**src/rtl/y86_pkg.sv**
```systemverilog
// y86_pkg: shared Y86-64 constants, status codes and write-back FSM state type
// Contents: DATA_W, icode constants IHALT..IPOPQ, register ids RRSP/RNONE,
// status codes AOK/HLT/ADR/INS, wb_state_t and the status priority function.
package y86_pkg;
    localparam int DATA_W = 64;
    localparam logic [3:0] IHALT   = 4'h0;
    localparam logic [3:0] INOP    = 4'h1;
    localparam logic [3:0] IRRMOVQ = 4'h2;
    localparam logic [3:0] IIRMOVQ = 4'h3;
    localparam logic [3:0] IRMMOVQ = 4'h4;
    localparam logic [3:0] IMRMOVQ = 4'h5;
    localparam logic [3:0] IOPQ    = 4'h6;
    localparam logic [3:0] IJXX    = 4'h7;
    localparam logic [3:0] ICALL   = 4'h8;
    localparam logic [3:0] IRET    = 4'h9;
    localparam logic [3:0] IPUSHQ  = 4'hA;
    localparam logic [3:0] IPOPQ   = 4'hB;
    localparam logic [3:0] RRSP    = 4'h4;
    localparam logic [3:0] RNONE   = 4'hF;
    localparam logic [2:0] AOK     = 3'd1;
    localparam logic [2:0] HLT     = 3'd2;
    localparam logic [2:0] ADR     = 3'd3;
    localparam logic [2:0] INS     = 3'd4;
    typedef enum logic {RUN, HALTED} wb_state_t;
    function automatic logic [2:0] wb_status(input logic pc_invalid, input logic ins_invalid,
                                             input logic [3:0] icode, input logic mem_addr_err);
        return pc_invalid ? ADR : ins_invalid ? INS : icode == IHALT ? HLT : mem_addr_err ? ADR : AOK;
    endfunction
endpackage

```
**src/rtl/y86_regfile.sv**
```systemverilog
// y86_regfile: program register file, two combinational reads, two writes (M port wins)
// Ports: clk, rst_n (async, active-low); we, dst_e/val_e, dst_m/val_m write ports;
// src_a/src_b -> val_a/val_b read ports, RNONE reads as 0.
// WB_BYPASS_EN: reads forward the write data committing on the coming edge.
module y86_regfile
    import y86_pkg::*;
#(
    parameter int DATA_W = 64,
    parameter int NREGS  = 15
) (
    input  logic              clk,
    input  logic              rst_n,
    input  logic              we,
    input  logic [3:0]        dst_e,
    input  logic [3:0]        dst_m,
    input  logic [DATA_W-1:0] val_e,
    input  logic [DATA_W-1:0] val_m,
    input  logic [3:0]        src_a,
    input  logic [3:0]        src_b,
    output logic [DATA_W-1:0] val_a,
    output logic [DATA_W-1:0] val_b
);
    logic [DATA_W-1:0] regs [NREGS];
    always_ff @(posedge clk or negedge rst_n) begin
        if (!rst_n) begin
            for (int i = 0; i < NREGS; i++) regs[i] <= '0;
        end else if (we) begin
            if (dst_e != RNONE) regs[dst_e] <= val_e;
            // Later assignment wins, so popq %rsp keeps the loaded value.
            if (dst_m != RNONE) regs[dst_m] <= val_m;
        end
    end
`ifdef WB_BYPASS_EN
    assign val_a = src_a == RNONE ? '0 : we && src_a == dst_m ? val_m : we && src_a == dst_e ? val_e : regs[src_a];
    assign val_b = src_b == RNONE ? '0 : we && src_b == dst_m ? val_m : we && src_b == dst_e ? val_e : regs[src_b];
`else
    assign val_a = src_a == RNONE ? '0 : regs[src_a];
    assign val_b = src_b == RNONE ? '0 : regs[src_b];
`endif
endmodule

```
**src/rtl/y86_writeback.sv**
```systemverilog
// y86_writeback: Y86-64 SEQ write-back/commit stage with sticky halt
// Ports: clk, rst_n (async, active-low); wb_valid, icode, ifun, cnd, r_a, r_b,
// val_e, val_m, pc_invalid, ins_invalid, mem_addr_err from memory stage;
// src_a/src_b -> val_a_rd/val_b_rd decode reads; stat, halted, retired status.
// Optional macro WB_BYPASS_EN: same-cycle forwarding on the read ports.
module y86_writeback
    import y86_pkg::*;
#(
    parameter int DATA_W = 64,
    parameter int NREGS  = 15
) (
    input  logic              clk,
    input  logic              rst_n,
    input  logic              wb_valid,
    input  logic [3:0]        icode,
    input  logic [3:0]        ifun,
    input  logic              cnd,
    input  logic [3:0]        r_a,
    input  logic [3:0]        r_b,
    input  logic [DATA_W-1:0] val_e,
    input  logic [DATA_W-1:0] val_m,
    input  logic              pc_invalid,
    input  logic              ins_invalid,
    input  logic              mem_addr_err,
    input  logic [3:0]        src_a,
    input  logic [3:0]        src_b,
    output logic [DATA_W-1:0] val_a_rd,
    output logic [DATA_W-1:0] val_b_rd,
    output logic [2:0]        stat,
    output logic              halted,
    output logic [63:0]       retired
);
    wb_state_t  state, state_nx;
    logic [2:0] st;
    logic [3:0] dst_e, dst_m;
    logic       run, we, unused_ifun;
    assign unused_ifun = ^ifun;
    assign st = wb_status(pc_invalid, ins_invalid, icode, mem_addr_err);
    assign run = state == RUN;
    assign we = wb_valid && run && st == AOK;
    assign halted = state == HALTED;
    always_comb begin
        dst_e = (icode == IRRMOVQ && cnd) || icode == IIRMOVQ || icode == IOPQ ? r_b :
                icode inside {ICALL, IRET, IPUSHQ, IPOPQ} ? RRSP : RNONE;
        dst_m = icode inside {IMRMOVQ, IPOPQ} ? r_a : RNONE;
        state_nx = run && wb_valid && st != AOK ? HALTED : state;
    end
    always_ff @(posedge clk or negedge rst_n) begin
        if (!rst_n) state <= RUN;
        else state <= state_nx;
    end
    always_ff @(posedge clk or negedge rst_n) begin
        if (!rst_n) begin
            stat    <= AOK;
            retired <= '0;
        end else if (run && wb_valid) begin
            stat <= st;
            if ((st == AOK || st == HLT) && ~&retired) retired <= retired + 64'd1;
        end
    end
    y86_regfile #(.DATA_W(DATA_W), .NREGS(NREGS)) u_rf (
        .clk   (clk),
        .rst_n (rst_n),
        .we    (we),
        .dst_e (dst_e),
        .dst_m (dst_m),
        .val_e (val_e),
        .val_m (val_m),
        .src_a (src_a),
        .src_b (src_b),
        .val_a (val_a_rd),
        .val_b (val_b_rd)
    );
endmodule

```
**config.mk**
```make
export PLATFORM = asap7
export DESIGN_NAME = y86_writeback
export DESIGN_NICKNAME = d
export VERILOG_FILES = /design/src/rtl/y86_pkg.sv /design/src/rtl/y86_regfile.sv /design/src/rtl/y86_writeback.sv
export SDC_FILE = /design/constraint.sdc
export NUM_CORES = 2
export LEC_CHECK = 0
export BUFFER_PORTS_ARGS = -buffer_cell BUFx2_ASAP7_75t_R
export CAP_MARGIN = 20
export CORE_UTILIZATION = 63
export CORNER = WC
export CTS_CLUSTER_DIAMETER = 8
export CTS_CLUSTER_SIZE = 12
export DETAILED_ROUTE_END_ITERATION = 8
export GPL_TIMING_DRIVEN = 0
export PLACE_DENSITY = 0.86
export SLEW_MARGIN = 0
export SYNTH_ARGS = -nofsm -noshare
export SYNTH_HDL_FRONTEND = slang
export SYNTH_SLANG_ARGS = --single-unit
```
**constraint.sdc**
```tcl
# times in ps, capacitances in fF
create_clock -name clk -period 660 [get_ports clk]
set_clock_uncertainty 15 [all_clocks]
set_input_delay 0 -clock clk [delete_from_list [all_inputs] [get_ports clk]]
set_output_delay 0 -clock clk [all_outputs]
set_load 1 [all_outputs]
```
==> flow_metrics.env <==
export IMPL_n_fill_cell=7314
export IMPL_startpoint_type="flop"
export IMPL_clkSlewWorstSetupHoldPaths_ps=19
export IMPL_cts_max_path_buffers=3
export IMPL_fp_dieH_um=42.3
export IMPL_n_antenna_cell=0
export IMPL_die_w_um=42.3
export IMPL_pwr_share_comb_pct=21.2
export IMPL_synthCells=7558
export IMPL_synth_xor_area_share_pct=0.441
export IMPL_numClockSinks=1028
export IMPL_grt_usage_pct=28.7
export IMPL_async_reset_ff_share_pct=100
export IMPL_vias_per_cell=10.2
export IMPL_synth_simple_area_share_pct=13.0
export IMPL_yosys_cell_types_count=36
export IMPL_vias=108000
export IMPL_fmax_mhz=1450
export IMPL_clockPowerShare_pct=49.5
export IMPL_synthFlopType="DFFASRHQNx1"
export IMPL_relSlewSlack_pct=2.82
export IMPL_core_um2=1620
export IMPL_synth_top_area_share_pct=38.0
export IMPL_period_share_pct=105
export IMPL_clk_latency_ps=174
export IMPL_io_pins=355
export IMPL_drt_iter0_drc=5026
export IMPL_start_util_pct=63.2
export IMPL_yosysWarnings=1
export IMPL_setup_viol=173
export IMPL_holdPathStages=7
export IMPL_globalRouteOverflowTotal=0
export IMPL_arrival_ps=826
export IMPL_dr_pass1_iters=5
export IMPL_cts_root_buffer="BUFx8"
export IMPL_finalCriticalPeriod_ps=691
export IMPL_grt_pass1_wl_mm=60.8
export IMPL_use_m2_pct=52.8
export IMPL_synth_comb_area_leader="compound AO/OA/AOI/OAI gates"
export IMPL_grt_max_degree=71
export IMPL_violations="negative setup slack"
export IMPL_yosys_area_top_type="DFFASRHQNx1"
export IMPL_final_area_um2=1230
export IMPL_synth_fa_ha_area_share_pct=0
export IMPL_numCtsBuffers=100
export IMPL_nets=10300
export IMPL_drv_cap=0
export IMPL_grt_busiest_layer="M2"
export IMPL_status="finished, violations left"
export IMPL_p_per_area_nw_per_um2=2400
export IMPL_reg2reg_depth=8
export IMPL_path_class="flop to flop"
export IMPL_num_rows=149
export IMPL_crit_path_end_kind="flop"
export IMPL_wirelength_mm=45.1
export IMPL_io_buffers=343
export IMPL_slew_violations=0
export IMPL_ys_seq_area_share_pct=38.0
export IMPL_syn_area_um2=1020
export IMPL_drc=0
export IMPL_dp_hpwl_mm=30.6
export IMPL_worst_pin_slew_ps=311
export IMPL_final_util_pct=75.9
export IMPL_power_leakage_uw=13.9
export IMPL_placed_area_um2=1110
export IMPL_finalWorstSetupSlack_ps=-31.3
export IMPL_cp_max_fo=10
export IMPL_grt_pass1_vias=90300
export IMPL_seq_power_share_pct=29.3
export IMPL_p_int_uw=1960
export IMPL_cts_tree="built"
export IMPL_drive_above_1_share_pct=40.7
export IMPL_synth_compound_area_share_pct=37.9
export IMPL_htreeDepth=3
export IMPL_yosys_register_bits=1028
export IMPL_syn_avg_cell_area_um2=0.136
export IMPL_r2r_setup_slack_ps=-31
export IMPL_grt_use_m4_pct=22.1
export IMPL_ant_nets=0
export IMPL_sw_frac_of_total_pct=33.3
export IMPL_wire_per_inst_um=4.28
export IMPL_hp_class="primary input to flop"
export IMPL_place_gp_congestion=0.713
export IMPL_groute_layer_m3_usage_pct=52.1
export IMPL_netlist_top_cells_area="DFFASRHQNx1 38%, OA211x2 8.8%, AO22x1 7.4%"
export IMPL_hold_viol=0
export IMPL_die_area_um2=1790
export IMPL_rsz0062_at_grt="yes"
export IMPL_area_delta_synth_final_pct=20.1
export IMPL_peakVddDrop_mv=2.19
export IMPL_crit_required_ps=794
export IMPL_finalSetupTns_ps=-1890
export IMPL_p_sw_uw=984
cell usage after synthesis (all sizes together), types with 13 or more instances:
cell / instances
AO22: 576
XNOR2: 27
AO32: 321
OA211: 775
OAI22: 256
INV: 928
BUF: 929
AND4: 13
OAI21: 13
OA222: 384
NOR2: 153
AO21: 525
DFFASRHQN: 1028
OR4: 45
OR3: 293
OA21: 144
AND2: 153
NAND2: 662
OR2: 137
AOI21: 146
kinds of logic (layout without fill, tap and decap cells):
| family | Yosys count | in the layout |
|---|---|---|
| compound gates | 3148 | 3148 |
| xor+xnor | 27 | 27 |
| buf+inv | 1857 | 3450 |
| flops | 1028 | 1028 |
| other cells | 1 | 1028 |
| simple gates | 1497 | 1497 |
power by group through the flow:
stage               registers (uW)  logic [uW]  clock network (uW)
finish                         865         627                1460
floorplan                      883         326                   0
global placement               899         508                   0
CTS                            866         586                1430
detailed placement             883         525                   0
global route                   865         623                1480
registers in the layout, indices dropped and copies added, names as in the netlist:
| register | cells |
|---|---|
| stat | 3 |
| retired | 64 |
| u_rf.regs | 960 |
| halted | 1 |
layer usage:
metal	vias up	routed length (um)
M7	-	86
M6	53	670
M5	746	4720
M4	4377	11800
M3	17700	18900
M2	52700	8960
M1	32000	-
final timing paths:
kind	from	to
min reg2reg	u_rf.regs[23]	u_rf.regs[23]
min in group asynchronous	rst_n	u_rf.regs[815]
min	val_m[32]	u_rf.regs[96]
max	halted	u_rf.regs[560]
max reg2reg	halted	u_rf.regs[560]
max in group asynchronous	rst_n	stat[0]
cell usage in the layout (no fill, tap or decap), types with 14 or more instances in the layout:
cell and instances:
BUFx2 2341, DFFASRHQNx1 1028, TIEHIx1 1028, INVx1 927, OA211x2 775, NAND2x1 659, AO22x1 576, AO21x1 525
OA222x2 384, AO32x1 321, OR3x1 291, OAI22x1 256, AND2x2 153, NOR2x1 153, AOI21x1 146, OA21x2 144
OR2x2 137, BUFx16f 93, OR4x1 45, BUFx6f 30, BUFx24 16, XNOR2x2 14, BUFx8 14
through the flow:
stage / worst slack [ps] / total power, uW / hold WS (ps) / std cells
after CTS: 7.22 / 2880 / 0.131 / 10500
after detailed placement: -51.5 / 1410 / -1.84 / 9329
after floorplan: 79.1 / 1210 / -57.8 / 8585
after global placement: -3577 / 1410 / 28.3 / 9301
after global routing: -13.9 / 2970 / 1.53 / 10600
final: -31.3 / 2960 / 7.52 / 10600
critical path, stage by stage, from the launching register on:
cell and delay (ps):
DFFASRHQNx1 118, NAND2x2 58, OR4x1 38, BUFx3 61, BUFx2 80, AO21x1 39, BUFx2 100, BUFx2 107
AOI21x1 29
final cells by class:
class,instances,area [um2],share of cell area (%)
tie cells,1028,45.0,3.65
clock buffers,119,33.7,2.74
repair buffers,1463,114,9.30
plain buffers,929,68.2,5.55
multi-input cells,4672,526,42.8
flip-flops and latches,1028,390,31.7
well taps,373,10.9,0.884
inverters,928,40.6,3.30
clock inverters,11,1.52,0.123
repair_timing:
item | 4_1_cts | 5_1_grt
endpoints found under the hold margin | 1633 | 4
endpoints found under the setup margin | 390 | 289
gates resized for setup | 4 | 2
setup buffers | 6 | 4
hold buffers | 1068 | 4
pin swaps | 0 | 1
gates cloned | 0 | 0
Note: power is estimated with default switching activity, not from simulation.
